===== config.mk =====
export PLATFORM = ihp-sg13g2
export DESIGN_NAME = echo_detector
export DESIGN_NICKNAME = d
export VERILOG_FILES = /design/src/rtl/echo_detector.sv
export SDC_FILE = /design/constraint.sdc
export NUM_CORES = 1
export LEC_CHECK = 0
export BUFFER_PORTS_ARGS = -buffer_cell sg13g2_buf_4
export CAP_MARGIN = 20
export CORE_MARGIN = 24
export CORE_UTILIZATION = 50
export CTS_CLUSTER_DIAMETER = 150
export DETAILED_ROUTE_END_ITERATION = 16
export PLACE_DENSITY = 0.75
export SETUP_SLACK_MARGIN = 0.02
export SLEW_MARGIN = 20
export SYNTH_ARGS = -nofsm -noshare
export SYNTH_HDL_FRONTEND = slang
export SYNTH_SLANG_ARGS = --single-unit
export TNS_END_PERCENT = 10

===== constraint.sdc =====
create_clock -name clk -period 1.7 [get_ports clk]
set_input_delay 0.17 -clock clk [delete_from_list [all_inputs] [get_ports clk]]
set_output_delay 0.17 -clock clk [all_outputs]
set_load 0.01 [all_outputs]

===== src/rtl/echo_detector.sv =====
// echo_detector: magnitude threshold echo detector with blanking, run confirmation, peak hold and timeout
module echo_detector #(
  parameter int n       = 16,
  parameter int CW      = 16,
  parameter int CONFIRM = 2
) (
  input  logic          clk,
  input  logic          rstn,
  input  logic          en,
  input  logic          start,
  input  logic          valid_i,
  input  logic [n-1:0]  data_i,
  input  logic [n-1:0]  threshold,
  input  logic [CW-1:0] blank_len,
  input  logic [CW-1:0] max_count,
  output logic [CW-1:0] tof_o,
  output logic [n-1:0]  peak_o,
  output logic          detect_o,
  output logic          timeout_o,
  output logic          busy_o
);
  typedef enum logic [1:0] {IDLE, BLANK, LISTEN, DONE} state_t;
  state_t        state;
  logic [n-1:0]  mag, abs_d;
  logic          mag_v, active, listen, hit, confirm, last;
  logic [CW-1:0] idx, cand, idx_nx;
  logic [3:0]    run, run_nx;
  always_comb begin
    abs_d   = data_i[n-1] ? -data_i : data_i;
    active  = mag_v && (state == BLANK || state == LISTEN);
    listen  = active && (state == LISTEN || idx >= blank_len);
    hit     = mag >= threshold;
    run_nx  = hit ? run + 4'd1 : 4'd0;
    confirm = hit && run_nx == 4'(CONFIRM);
    last    = max_count != '0 && idx == max_count - CW'(1);
    idx_nx  = &idx ? idx : idx + CW'(1);
  end
  // start has priority over the sample in flight, so that sample is discarded
  always_ff @(posedge clk) begin
    if (!rstn) begin
      state     <= IDLE;
      mag       <= '0;
      mag_v     <= 1'b0;
      idx       <= '0;
      cand      <= '0;
      run       <= '0;
      tof_o     <= '0;
      peak_o    <= '0;
      detect_o  <= 1'b0;
      timeout_o <= 1'b0;
      busy_o    <= 1'b0;
    end else begin
      detect_o <= 1'b0;
      mag      <= abs_d;
      mag_v    <= en && !start && valid_i;
      if (!en) begin
        state  <= IDLE;
        busy_o <= 1'b0;
      end else if (start) begin
        state     <= BLANK;
        idx       <= '0;
        peak_o    <= '0;
        run       <= '0;
        timeout_o <= 1'b0;
        busy_o    <= 1'b1;
      end else if (active) begin
        idx <= idx_nx;
        if (listen) begin
          state <= LISTEN;
          run   <= run_nx;
          if (mag > peak_o) peak_o <= mag;
          if (hit && run == '0) cand <= idx;
          if (confirm) begin
            tof_o    <= run == '0 ? idx : cand;
            detect_o <= 1'b1;
            busy_o   <= 1'b0;
            state    <= DONE;
          end else if (last) begin
            tof_o     <= '1;
            timeout_o <= 1'b1;
            busy_o    <= 1'b0;
            state     <= DONE;
          end
        end
      end
    end
  end
endmodule


# Word-level counts from Yosys, hierarchy flattened

Index checks and enable logic that the tools add are counted.
W data, S select, Z words.

Bitwise logic cells: 5
Add/subtract/negate cells: 4
$mul: 0
Reduce and logical (&&, ||, !) cells: 32
Divide/modulo/power cells: 0
Eq/ne operators: 6
Shift operators: 0
Mux-type cells: 31
Order comparisons: 3

Operator list:

| operator                | number |
|---|---|
| $mux W16                | 10 |
| $ge A16 B16 Y1          | 2 |
| $add A16 B1 Y16 const B | 1 |
| $eq A16 B16 Y1          | 1 |
| $gt A16 B16 Y1          | 1 |
| $mux W1                 | 16 |
| $mux W4                 | 4 |
| $neg A16 Y16            | 1 |
| $reduce_and A16 Y1      | 1 |
| $reduce_bool A16 Y1     | 1 |
| $sub A16 B1 Y16 const B | 1 |
| $mux W15                | 1 |
| $reduce_and A5 Y1       | 3 |
| $reduce_bool A2 Y1      | 5 |
| $reduce_and A3 Y1       | 3 |
| $reduce_and A2 Y1       | 4 |
| $logic_and A1 B1 Y1     | 7 |
| $not A1 Y1              | 5 |
| $reduce_or A5 Y1        | 1 |
| $add A4 B1 Y4 const B   | 1 |
| $eq A4 B2 Y1 const B    | 1 |
| $logic_not A4 Y1        | 1 |
| $ne A2 B2 Y1 const B    | 2 |
| $reduce_and A4 Y1       | 1 |
| other kinds (6)         | 7 |

Bits in registers: 90
Input port bits: 69
Bits in writable memories: 0
Latch bits: 0
Memories kept: 0
ROM bits: 0
Output and inout port bits: 35

# Logic depth before layout (Yosys ltp)

Gate-level depths: netlist of the first run.

Depth in word-level cells: 8
Gate-level depth with buffers: 12
Mapped depth without buffers: 8

# Least setup slack after synthesis of the first run

Ideal clock, no wire load.

Path type: input to register
Start: input max_count[4]
End: register tof_o[10]
Stages: 12
Arrival time: 1.496 ns
Slack: 0.065 ns
Data required time: 1.562 ns
Library setup time: 0.138 ns
Cell sequence: buf_4 > nor3_2 > and4_1 > buf_1 > xnor2_1 > nand3_1 > a21o_1 > nor4_2 > o21ai_1 > buf_4 > buf_16 > a221oi_1

Longest elaborated chain between the ends: 5
Elaborated cells between the ends (all ways): 6

Ends and longest elaborated chain:

| item                           | RTL line | source |
|---|---|---|
| start: declaration             | 15       | `input logic [CW-1:0] max_count,` |
| $sub A16 B1 Y16                | 35       | `last = max_count != '0 && idx == max_count - CW'(1);` |
| $eq A16 B16 Y1                 | 35       |  |
| $logic_and A1 B1 Y1 *          | 35       |  |
| $reduce_bool A2 Y1 (no line) * | -        |  |
| $reduce_and A5 Y1 (no line) *  | -        |  |
| end signal: assignment         | 74       | `tof_o <= run == '0 ? idx : cand;` |
| end: declaration               | 16       | `output logic [CW-1:0] tof_o,` |

Mark *: on every way between the ends. The rest lies on a longest branch, timed or not.
A chain may end at the register's enable or synchronous reset.

# Final worst setup path of the first run

Start: register idx[3]
End: register tof_o[4]

Longest elaborated chain between the ends: 4
Elaborated cells between the ends (all ways): 7

Ends and longest elaborated chain:

| item                                                      | RTL line | source |
|---|---|---|
| start: declaration                                        | 26       | `logic [CW-1:0] idx, cand, idx_nx;` |
| start signal: assignment                                  | 67       | `idx <= idx_nx;` |
| $ge A16 B16 Y1 or $eq A16 B16 Y1 (tied branches)          | 31, 35   |  |
| $logic_or A1 B1 Y1 or $logic_and A1 B1 Y1 (tied branches) | 31, 35   |  |
| $logic_and A1 B1 Y1 or $reduce_bool A2 Y1 (tied branches) | -        |  |
| $reduce_and A5 Y1 (no line) *                             | -        |  |

Marked as above.

==> results of run 1 <==
==> flip-flops by register name (all words and copies together), names as in the netlist, 2 cells and up <==
name	count
idx	16
state	2
peak_o	16
mag	16
cand	16
tof_o	16
run	4
==> layout by cell type, fill, tap and decap left out, drive strengths merged <==
cell type    synthesis  routed
nand3               16      16
xor2                22      22
dfrbpq              90      90
dlygate4sd3          0       1
nor2b               36      36
nand2               49      49
and2                12      12
nand4               38      38
a22oi                9       9
mux2                 4       4
a21oi               77      77
nand3b               7       7
a21o                 8       8
or3                  2       2
and4                 5       5
nor2                56      56
nor3                16      16
tiehi                1      90
a221oi              28      28
nor4                11      11
o21ai               57      57
nand2b              57      57
or4                  5       5
or2                  9       9
and3                 7       7
inv                 58      64
buf                 53     229
xnor2               22      22
==> metal layers <==
layer	vias to the layer above	track usage	share of wire
Metal1	3127	-	-
Metal2	2687	0.2125	0.52
Metal3	172	0.1391	0.45
Metal4	0	0.0002305	0.033
Metal5	-	0	0
==> report_power, final <==
part / internal [mW] / switching [mW]
registers: 2.91 / 0.0278
logic: 0.210 / 0.224
clock network: 1.42 / 0.662
total: 4.54 / 0.914
==> cell families after synthesis <==
logic type / after synthesis / share of synthesized area
AOI/OAI and AO/OA: 179 / 0.1688
DFF: 90 / 0.4086
and+or+nand+nor: 326 / 0.2812
muxes: 4 / 0.006894
buffers and inverters: 111 / 0.07466
xor gates and xnor gates: 44 / 0.05919
other: 1 / 0.0006726
==> synthesized netlist by cell type, types with 11 or more instances <==
cell and number:
a221oi_1 28, buf_1 29, a21oi_1 77, nand2_1 49
buf_2 19, inv_1 56, xor2_1 22, nand4_1 38
nor2_1 55, xnor2_1 22, nand2b_1 57, nor2b_1 36
nor3_1 11, o21ai_1 57, and2_1 12, dfrbpq_1 90
nand3_1 16
==> cell type report <==
| cell class | instances | area, um2 | share of cell area |
|---|---|---|---|
| Multi-Input combinational cell | 553 | 5645 | 0.3935 |
| Clock buffer | 17 | 749.3 | 0.05225 |
| Inverter | 58 | 319.3 | 0.02226 |
| Timing Repair Buffer | 213 | 2527 | 0.1762 |
| Tie cell | 90 | 653.2 | 0.04554 |
| Clock inverter | 6 | 32.66 | 0.002277 |
| Sequential cell | 90 | 4416 | 0.3079 |
==> what timing repair did <==
item                                   CTS  global route
pin swaps                                6            29
hold buffers                             0             1
gates resized for setup                  8            19
endpoints found under the hold margin    0             1
setup buffers                            6             2
setup endpoints to repair               19            57
==> final timing paths <==
| kind | slack, ns | end | depth (start not counted) | startpoint |
|---|---|---|---|---|
| hold / removal | 0.04 | mag[0]$_SDFF_PN0_ | 2 | data_i[0] |
| setup / recovery | 0.05 | tof_o[4]$_SDFFE_PN0P_ | 10 | idx[3]$_SDFFE_PN0P_ |
| hold reg to reg | 0.30 | cand[2]$_SDFFE_PN0P_ | 2 | cand[2]$_SDFFE_PN0P_ |
| setup reg to reg | 0.05 | tof_o[4]$_SDFFE_PN0P_ | 10 | idx[3]$_SDFFE_PN0P_ |
==> run_results.csv, run 1 <==
group,metric,value,unit
route,avgViaCountPerCell,5.829,
clock_tree,cts-root-buf,"buf_8",
clock_tree,insertion_delay,0.30,ns
route,dr_total_vias,5986,
clock_tree,h-tree-depth,4,
final_layout,diodes,0,
power_and_ir_drop,leakagePower,519.3,nW
timing,setup_tns,0,ns
synthesis,yosysWarnings,1,
worst_setup_path,critPathKind,"reg -> reg",
die,io_pins,104,
timing,whs,0.03826,ns
clock_tree,path_clk_slew,0.03,ns
run_status,outcome,"complete, but fails checks",
grt,grt_max_degree,17,
timing,max_freq,605.0,MHz
die,die-area,37990,um2
final_layout,final_cells,1027,
clock_tree,cts_buffer_depth,2,
final_layout,utilization,0.6798,
place,dp_cells,995,
timing,worst_pin_slew,0.3186,ns
worst_setup_path,crit_top_cell,"a221oi_1",
worst_setup_path,slowest_delay,0.22,ns
die,core_area,21100,um2
power_and_ir_drop,power,5.449,mW
worst_setup_path,path_buf_inv,3,
die,fp.dieH,194.9,um
worst_hold_path,hold_path.class,"in -> reg",
power_and_ir_drop,vdd_drop_max,0.008204,V
timing,maxSlewViolCount,0,
place,pre_cts_slack,-0.1486,ns
route,wl_metal3,11070,um
place,dp_hpwl,20300,um
clock_tree,cts_tree,"done",
synthesis,synth-seq-cells,90,
timing,finalWorstSetupSlack,0.04698,ns
final_layout,design_area,14340,um2
final_layout,final_nets,1092,
worst_setup_path,cpMaxStageDelayCell,"nor4_2",
clock_tree,numCtsBuffers,17,
synthesis,netlist_instances,755,
synthesis,synth.distinct_cells,37,
route,wl_metal4,817,um
synthesis,syn_avg_cell_area,14.29,um2
synthesis,syn_area,10790,um2
die,rows,38,
run_status,violations,"max-fanout violations",
place,place_congestion,0.5334,
synthesis,ys_seq_area_frac,0.4086,
timing,maxSlewHeadroom,0.8729,
die,start_util,0.5114,
final_layout,areaGrowthSynthToFinish,32.92,%
grt,grt_usage,0.08599,
worst_setup_path,arrival,1.80,ns
job,maxCapViolCount,0,
power_and_ir_drop,power_density,379.9,nW/um2
route,metal2_length,12680,um
clock_tree,clock-sinks,90,
worst_setup_path,startpoint_type,"flop",
die,die_w,194.9,um
route,wl_per_cell,23.92,um
grt,grt_pass1_wl,38730,um
synthesis,synth_top_cell_by_area,"dfrbpq_1",
synthesis,synth_area_leaders,"dfrbpq_1 41%, a21oi_1 6.5%, nand2b_1 4.8%",
timing,final.period_utilization,0.9724,
worst_setup_path,cp_cell_sequence,"xnor2_1 > buf_1 > nand3b_1 > a221oi_1 > nand3_1 > nor4_2 > o21ai_1 > buf_4 > buf_8 > a221oi_1",
grt,grt-ovfl-total,0,
die,tapCellCount,0,
timing,setup-violations-final,0,
worst_setup_path,required,1.85,ns
route,dr.first_iter.drc_count,404,
worst_setup_path,worst_setup_path_end_kind,"flop",
route,drt-total-wl,24560,um
timing,finalHoldViolCount,0,
final_layout,drive_above_1_share,0.1723,
grt,grt_pass1_vias,6022,
grt,antenna_found_initial,0,
worst_setup_path,cpLargestDelayFamily,"compound AO/OA/AOI/OAI gates",
place,dpl_cell_area,13360,um2
timing,drv_fanout,1,
route,drc,0,
worst_setup_path,crit_fanout,6,
route,firstDrtPassIters,5,
timing,finalClockSkew,0.01237,ns
timing,post-route-min-period,1.653,ns
place,port_buffers,103,
final_layout,fill_cells,1040,
synthesis,synth_ff_type,"dfrbpq_1",
synthesis,yosys.area.top_type_share,0.4086,
timing,rsz0062_at_grt,"yes",
route,antenna_left,0,
(Power assumes the default switching activity.)
==> run 2: changes to the inputs <==
Settings changed: CORE_UTILIZATION 50 to 53, CTS_BUF_LIST set to sg13g2_buf_8 sg13g2_buf_16, PLACE_DENSITY 0.75 to 0.79.
==> run 2 against run 1 <==
  * The run still ends with max-fanout violations unresolved
  * Global-route usage grew 0.49 points
  * Fmax grew 1.5%
  * Sequential cell count unchanged
  * Worst setup slack better by 0.025 ns
  * Worst hold slack worse by 0.0026 ns
  * Die area is 4.3% lower
  * Clock-buffer cell count unchanged
  * Clock power about the same
  * Register-to-register slack improved by 0.02 ns
  * Sequential share of layout area grew 0.16 points
  * Final area down 0.23%
==> run_results.csv, run 2 (synthesis gave the netlist of run 1 again) <==
group,metric,value,unit
clock_tree,cts_buffer_depth,2,
worst_setup_path,arrival,1.78,ns
die,die_w,190.7,um
worst_setup_path,slowest_delay,0.23,ns
final_layout,final_common_cell,"buf_4",
worst_setup_path,cpLargestDelayFamily,"compound AO/OA/AOI/OAI gates",
worst_setup_path,path_buf_inv,2,
route,dr_total_vias,6152,
worst_setup_path,required,1.85,ns
die,io_pins,104,
clock_tree,cts-root-buf,"buf_8",
route,avgViaCountPerCell,6.008,
power_and_ir_drop,leakagePower,455.1,nW
run_status,violations,"max-fanout violations",
grt,grt_max_degree,17,
power_and_ir_drop,power_density,381.0,nW/um2
route,wl_per_cell,24.38,um
place,dp_hpwl,20400,um
timing,finalHoldViolCount,0,
timing,maxSlewViolCount,0,
route,firstDrtPassIters,5,
worst_setup_path,cp_cell_sequence,"xnor2_1 > buf_1 > nand3b_1 > a221oi_1 > nand3_1 > nor4_2 > o21ai_1 > buf_4 > a221oi_1",
die,rows,37,
timing,worst_pin_slew,0.3310,ns
die,fp.dieH,190.7,um
die,start_util,0.5412,
place,port_buffers,103,
worst_setup_path,cpMaxStageDelayCell,"nor4_2",
clock_tree,h-tree-depth,4,
timing,setup-violations-final,0,
power_and_ir_drop,power,5.452,mW
worst_setup_path,critPathKind,"reg -> reg",
clock_tree,cts_tree,"done",
final_layout,drive_above_1_share,0.1846,
die,core_area,19940,um2
clock_tree,insertion_delay,0.29,ns
timing,maxSlewHeadroom,0.8680,
worst_hold_path,hold_path.class,"in -> reg",
timing,rsz0062_at_grt,"yes",
grt,grt-ovfl-total,0,
grt,antenna_found_initial,0,
job,maxCapViolCount,0,
worst_setup_path,crit_top_cell,"a221oi_1",
timing,final.period_utilization,0.9577,
route,drt-total-wl,24970,um
power_and_ir_drop,vdd_drop_max,0.007519,V
die,tapCellCount,0,
place,pre_cts_slack,-0.1229,ns
final_layout,multi_input_area,5674,um2
final_layout,final_cells,1024,
timing,setup_tns,0,ns
place,place_congestion,0.5227,
grt,grt_usage,0.09087,
clock_tree,numCtsBuffers,17,
run_status,outcome,"complete, but fails checks",
final_layout,areaGrowthSynthToFinish,32.62,%
timing,finalWorstSetupSlack,0.07197,ns
clock_tree,cts-hold-fix-buffers,0,
die,die-area,36360,um2
final_layout,ff_latch_area,4429,um2
route,dr.first_iter.drc_count,393,
grt,grt_pass1_vias,6096,
worst_setup_path,worst_setup_path_end_kind,"flop",
timing,drv_fanout,1,
final_layout,final_nets,1089,
timing,post-route-min-period,1.628,ns
final_layout,diodes,0,
timing,finalClockSkew,0.004301,ns
timing,max_freq,614.2,MHz
route,antenna_left,0,
grt,grt_pass1_wl,38720,um
worst_setup_path,crit_fanout,7,
clock_tree,clock-sinks,90,
final_layout,final_cell_mix,"111 x buf_4, 90 x tiehi, 80 x buf_1, 79 x dfrbpq_1, 72 x a21oi_1",
route,drc,0,
worst_setup_path,startpoint_type,"flop",
clock_tree,path_clk_slew,0.03,ns
final_layout,fill_cells,913,
place,dp_cells,993,
-- run 2: worst paths after layout --
path                         from               endpoint  slack [ns]  depth (start not counted)
max           idx[3]$_SDFFE_PN0P_  tof_o[0]$_SDFFE_PN0P_        0.07                          9
min                       valid_i       mag_v$_SDFF_PN0_        0.04                          3
max reg2reg   idx[3]$_SDFFE_PN0P_  tof_o[0]$_SDFFE_PN0P_        0.07                          9
min reg2reg  cand[1]$_SDFFE_PN0P_   cand[1]$_SDFFE_PN0P_        0.30                          2
-- run 2: layer usage --
metal   track usage  wire length [um]  part of all wire
Metal3       0.1457             11060              0.44
Metal5            0                33            0.0013
Metal4     0.003191              1352             0.054
Metal2       0.2232             12520              0.50
-- run 2: worst reg2reg max path: cells and delay by family, from the launching register on --
family | cells | stage delay, ns
and+or+nand+nor | 3 | 0.44
buffers and inverters | 2 | 0.25
DFF | 1 | 0.19
xor gates and xnor gates | 1 | 0.12
AOI/OAI and AO/OA | 3 | 0.49
-- run 2: where the power goes --
group / switching [mW] / internal [mW] / total, mW
registers: 0.0314 / 2.91 / 2.94
logic: 0.231 / 0.207 / 0.438
clock network: 0.654 / 1.42 / 2.07
-- run 2: area by class of cell --
class / instances / share of cell area
multi-input cells: 553 / 0.3965
clock buffers: 17 / 0.05236
inverters: 58 / 0.02244
flip-flops and latches: 90 / 0.3095
clock inverters: 6 / 0.002282
tie cells: 90 / 0.04564
repair buffers: 210 / 0.1713
-- run 2: timing repair --
action                                  4_1_cts  5_1_grt
endpoints found under the setup margin       41       70
setup buffers                                 1        7
pin swaps                                     2       39
resized for setup                             5       34
-- run 2: metrics by stage --
step | hold slack, ns | util | area, um2
3_3_place_gp | 0.2858 | 0.6668 | 13290
5_1_grt | 0.01609 | 0.7177 | 14310
3_5_place_dp | 0.2921 | 0.6671 | 13300
4_1_cts | 0.02666 | 0.7083 | 14120
6_report | 0.03563 | 0.7177 | 14310
2_1_floorplan | 0.2539 | - | 11440
==> run 3: changes to the inputs <==
Settings changed: ABC_AREA set to 1, CORE_UTILIZATION 53 to 52, PLACE_DENSITY 0.79 to 0.78.
==> run 3 against run 2 <==
  * The flow finishes with violations (max-fanout violations, negative setup slack)
  * Via count shrank 0.41%
  * Critical path type unchanged
  * Worst setup slack lost 0.18 ns
  * Fmax shrank 9.7%
  * Die area shrank 0.20%
  * Largest power group unchanged
  * First-iteration DRC count shrank 3.8%
==> run_results.csv, run 3 <==
group,metric,value,unit
run_status,outcome,"complete, but fails checks",
run_status,violations,"max-fanout violations, negative setup slack",
timing,final.period_utilization,1.061,
timing,max_freq,554.5,MHz
final_layout,final_nets,1198,
final_layout,areaGrowthSynthToFinish,37.58,%
clock_tree,clock-sinks,90,
synthesis,synth-seq-cells,90,
route,wl_per_cell,21.35,um
worst_setup_path,cp_cell_sequence,"nand2_2 > nor2_2 > nand2_2 > nor2_2 > nand2_2 > nor2_2 > nand2_2 > nor2_2 > nand2_2 > nor2_2 > nand2_2 > nor2_2 > nand2_2 > nor2_2 > nand2_2 > nand2_2 > nand2_2 > inv_4 > buf_2 > nor2_1 > nor2_2 > nor3_2",
die,io_pins,104,
worst_hold_path,hold_end,"mag[3]$_SDFF_PN0_",
die,rows,37,
grt,grt_usage,0.09069,
timing,maxSlewHeadroom,0.9074,
synthesis,synth_ff_type,"dfrbpq_1",
timing,worst_pin_slew,0.2323,ns
timing,whs,0.02899,ns
worst_setup_path,required,1.87,ns
grt,grt_pass1_vias,6192,
worst_setup_path,arrival,1.98,ns
final_layout,fill_cells,980,
clock_tree,cts-root-buf,"buf_8",
synthesis,syn_avg_cell_area,12.72,um2
clock_tree,numCtsBuffers,17,
clock_tree,path_clk_slew,0.03,ns
route,antenna_left,0,
route,dr_total_vias,6127,
timing,post-route-min-period,1.803,ns
grt,grt_pass1_wl,38260,um
synthesis,yosys.area.top_type_share,0.4176,
timing,setup-violations-final,17,
worst_setup_path,r2r-start,"idx[0]$_SDFFE_PN0P_",
die,fp.dieH,190.5,um
die,core_area,19870,um2
timing,finalWorstSetupSlack,-0.1033,ns
timing,setup_tns,-1.329,ns
power_and_ir_drop,power_density,377.7,nW/um2
worst_setup_path,cpMaxStageDelayCell,"dfrbpq_2",
final_layout,final_cell_mix,"134 x inv_1, 132 x nand2_1, 110 x buf_4, 94 x buf_1, 90 x tiehi",
worst_setup_path,startpoint_type,"flop",
worst_setup_path,crit_top_cell,"nand2_2",
synthesis,synth_top_cell_by_area,"dfrbpq_1",
final_layout,utilization,0.7310,
clock_tree,cts_tree,"done",
synthesis,netlist_instances,830,
die,tapCellCount,0,
worst_hold_path,hold_path.class,"in -> reg",
synthesis,synth_common_cells,"151 x nand2_1, 130 x inv_1, 102 x a21oi_1",
timing,drv_fanout,1,
worst_setup_path,r2r_setup_slack,-0.10,ns
final_layout,drive_above_1_share,0.2189,
final_layout,final_common_cell,"inv_1",
power_and_ir_drop,vdd_drop_max,0.007473,V
die,start_util,0.5313,
route,drc,0,
route,firstDrtPassIters,5,
synthesis,synth_area_leaders,"dfrbpq_1 42%, nand2_1 10%, a21oi_1 8.8%",
clock_tree,insertion_delay,0.30,ns
route,dr.first_iter.drc_count,378,
timing,rsz0062_at_grt,"yes",
worst_setup_path,critPathKind,"reg -> reg",
die,die-area,36290,um2
synthesis,syn_area,10560,um2
die,die_w,190.5,um
synthesis,synth.distinct_cells,30,
worst_setup_path,r2r_cells,22,
worst_setup_path,worst_setup_path_end_kind,"flop",
synthesis,yosysWarnings,1,
final_layout,design_area,14530,um2
power_and_ir_drop,leakagePower,425.4,nW
place,dpl_cell_area,13310,um2
clock_tree,h-tree-depth,4,
synthesis,yosysMostFrequentCell,"nand2_1",
clock_tree,cts_buffer_depth,2,
synthesis,ys_seq_area_frac,0.4176,
timing,finalHoldViolCount,0,
route,drt-total-wl,24190,um
final_layout,diodes,0,
worst_hold_path,worstHoldStart,"data_i[3]",
place,place_congestion,0.5388,
grt,antenna_found_initial,0,
worst_setup_path,crit_fanout,6,
route,avgViaCountPerCell,5.408,
place,port_buffers,103,
place,dp_hpwl,19150,um
worst_hold_path,hold_depth,2,
worst_setup_path,reg2reg_to,"idx[14]$_SDFFE_PN0P_",
job,maxCapViolCount,0,
grt,grt_max_degree,17,
timing,finalClockSkew,0.006661,ns
worst_setup_path,slowest_delay,0.21,ns
grt,grt-ovfl-total,0,
timing,maxSlewViolCount,0,
place,pre_cts_slack,-0.1559,ns
==> run 3: cell families (layout without fill, tap and decap cells) <==
| family | count (synthesis) | in the layout | share of synthesized area |
|---|---|---|---|
| xor+xnor | 16 | 16 | 0.02200 |
| other cells | 1 | 90 | 0.0006875 |
| flops | 90 | 90 | 0.4176 |
| compound gates | 173 | 173 | 0.1584 |
| simple gates | 381 | 381 | 0.3002 |
| buf+inv | 169 | 383 | 0.1011 |
==> run 3: layout make-up <==
type	instances	area, um2	share of cell area
clock buffer	17	749.3	0.05159
clock inverter	6	32.66	0.002248
inverter	131	722.1	0.04971
multi-input combinational	570	5303	0.3651
sequential	90	4414	0.3039
tie	90	653.2	0.04497
timing repair buffer	229	2651	0.1825
==> run 3: per-layer routing <==
metal   track usage  wire (um)
Metal2       0.2241      12450
Metal3       0.1462      10780
Metal4     0.001108        968
Metal5            0          0
==> run 3: worst max-delay path, delay by kind of cell, from the launching register on <==
kind / cells / cell delay (ns)
buffers and inverters: 2 / 0.13
DFF: 1 / 0.21
and+or+nand+nor: 20 / 1.35
==> run 3: how the worst max path moves through the flow <==
stage                        startpoint                endpoint  slack [ns]  cells past startpoint
floorplan                  max_count[0]  tof_o[10]$_SDFFE_PN0P_      -0.007                     16
global placement           max_count[0]   tof_o[4]$_SDFFE_PN0P_       -0.09                     18
detailed placement         max_count[0]   tof_o[9]$_SDFFE_PN0P_       -0.16                     18
CTS                 idx[1]$_SDFFE_PN0P_     idx[5]$_SDFFE_PN0P_       -0.02                     21
global route        idx[1]$_SDFFE_PN0P_    idx[13]$_SDFFE_PN0P_       -0.30                     21
finish              idx[0]$_SDFFE_PN0P_    idx[14]$_SDFFE_PN0P_       -0.10                     22
==> run 3: stage by stage <==
stage | instances | power [mW]
floorplan | 919 | 3.192
global placement | 1098 | 3.381
detailed placement | 1098 | 3.391
CTS | 1125 | 5.482
global route | 1133 | 5.649
finish | 1133 | 5.487
==> run 3: power breakdown <==
part	switching, mW	total (mW)	internal [mW]
clock network	0.667	2.08	1.42
logic	0.247	0.456	0.210
registers	0.0308	2.95	2.91
total	0.944	5.49	4.54
==> run 3: timing repair <==
action | CTS | global route
setup endpoints to repair | 69 | 72
hold buffers | 0 | 0
gates resized for setup | 31 | 42
pin swaps | 15 | 16
setup buffers | 4 | 9
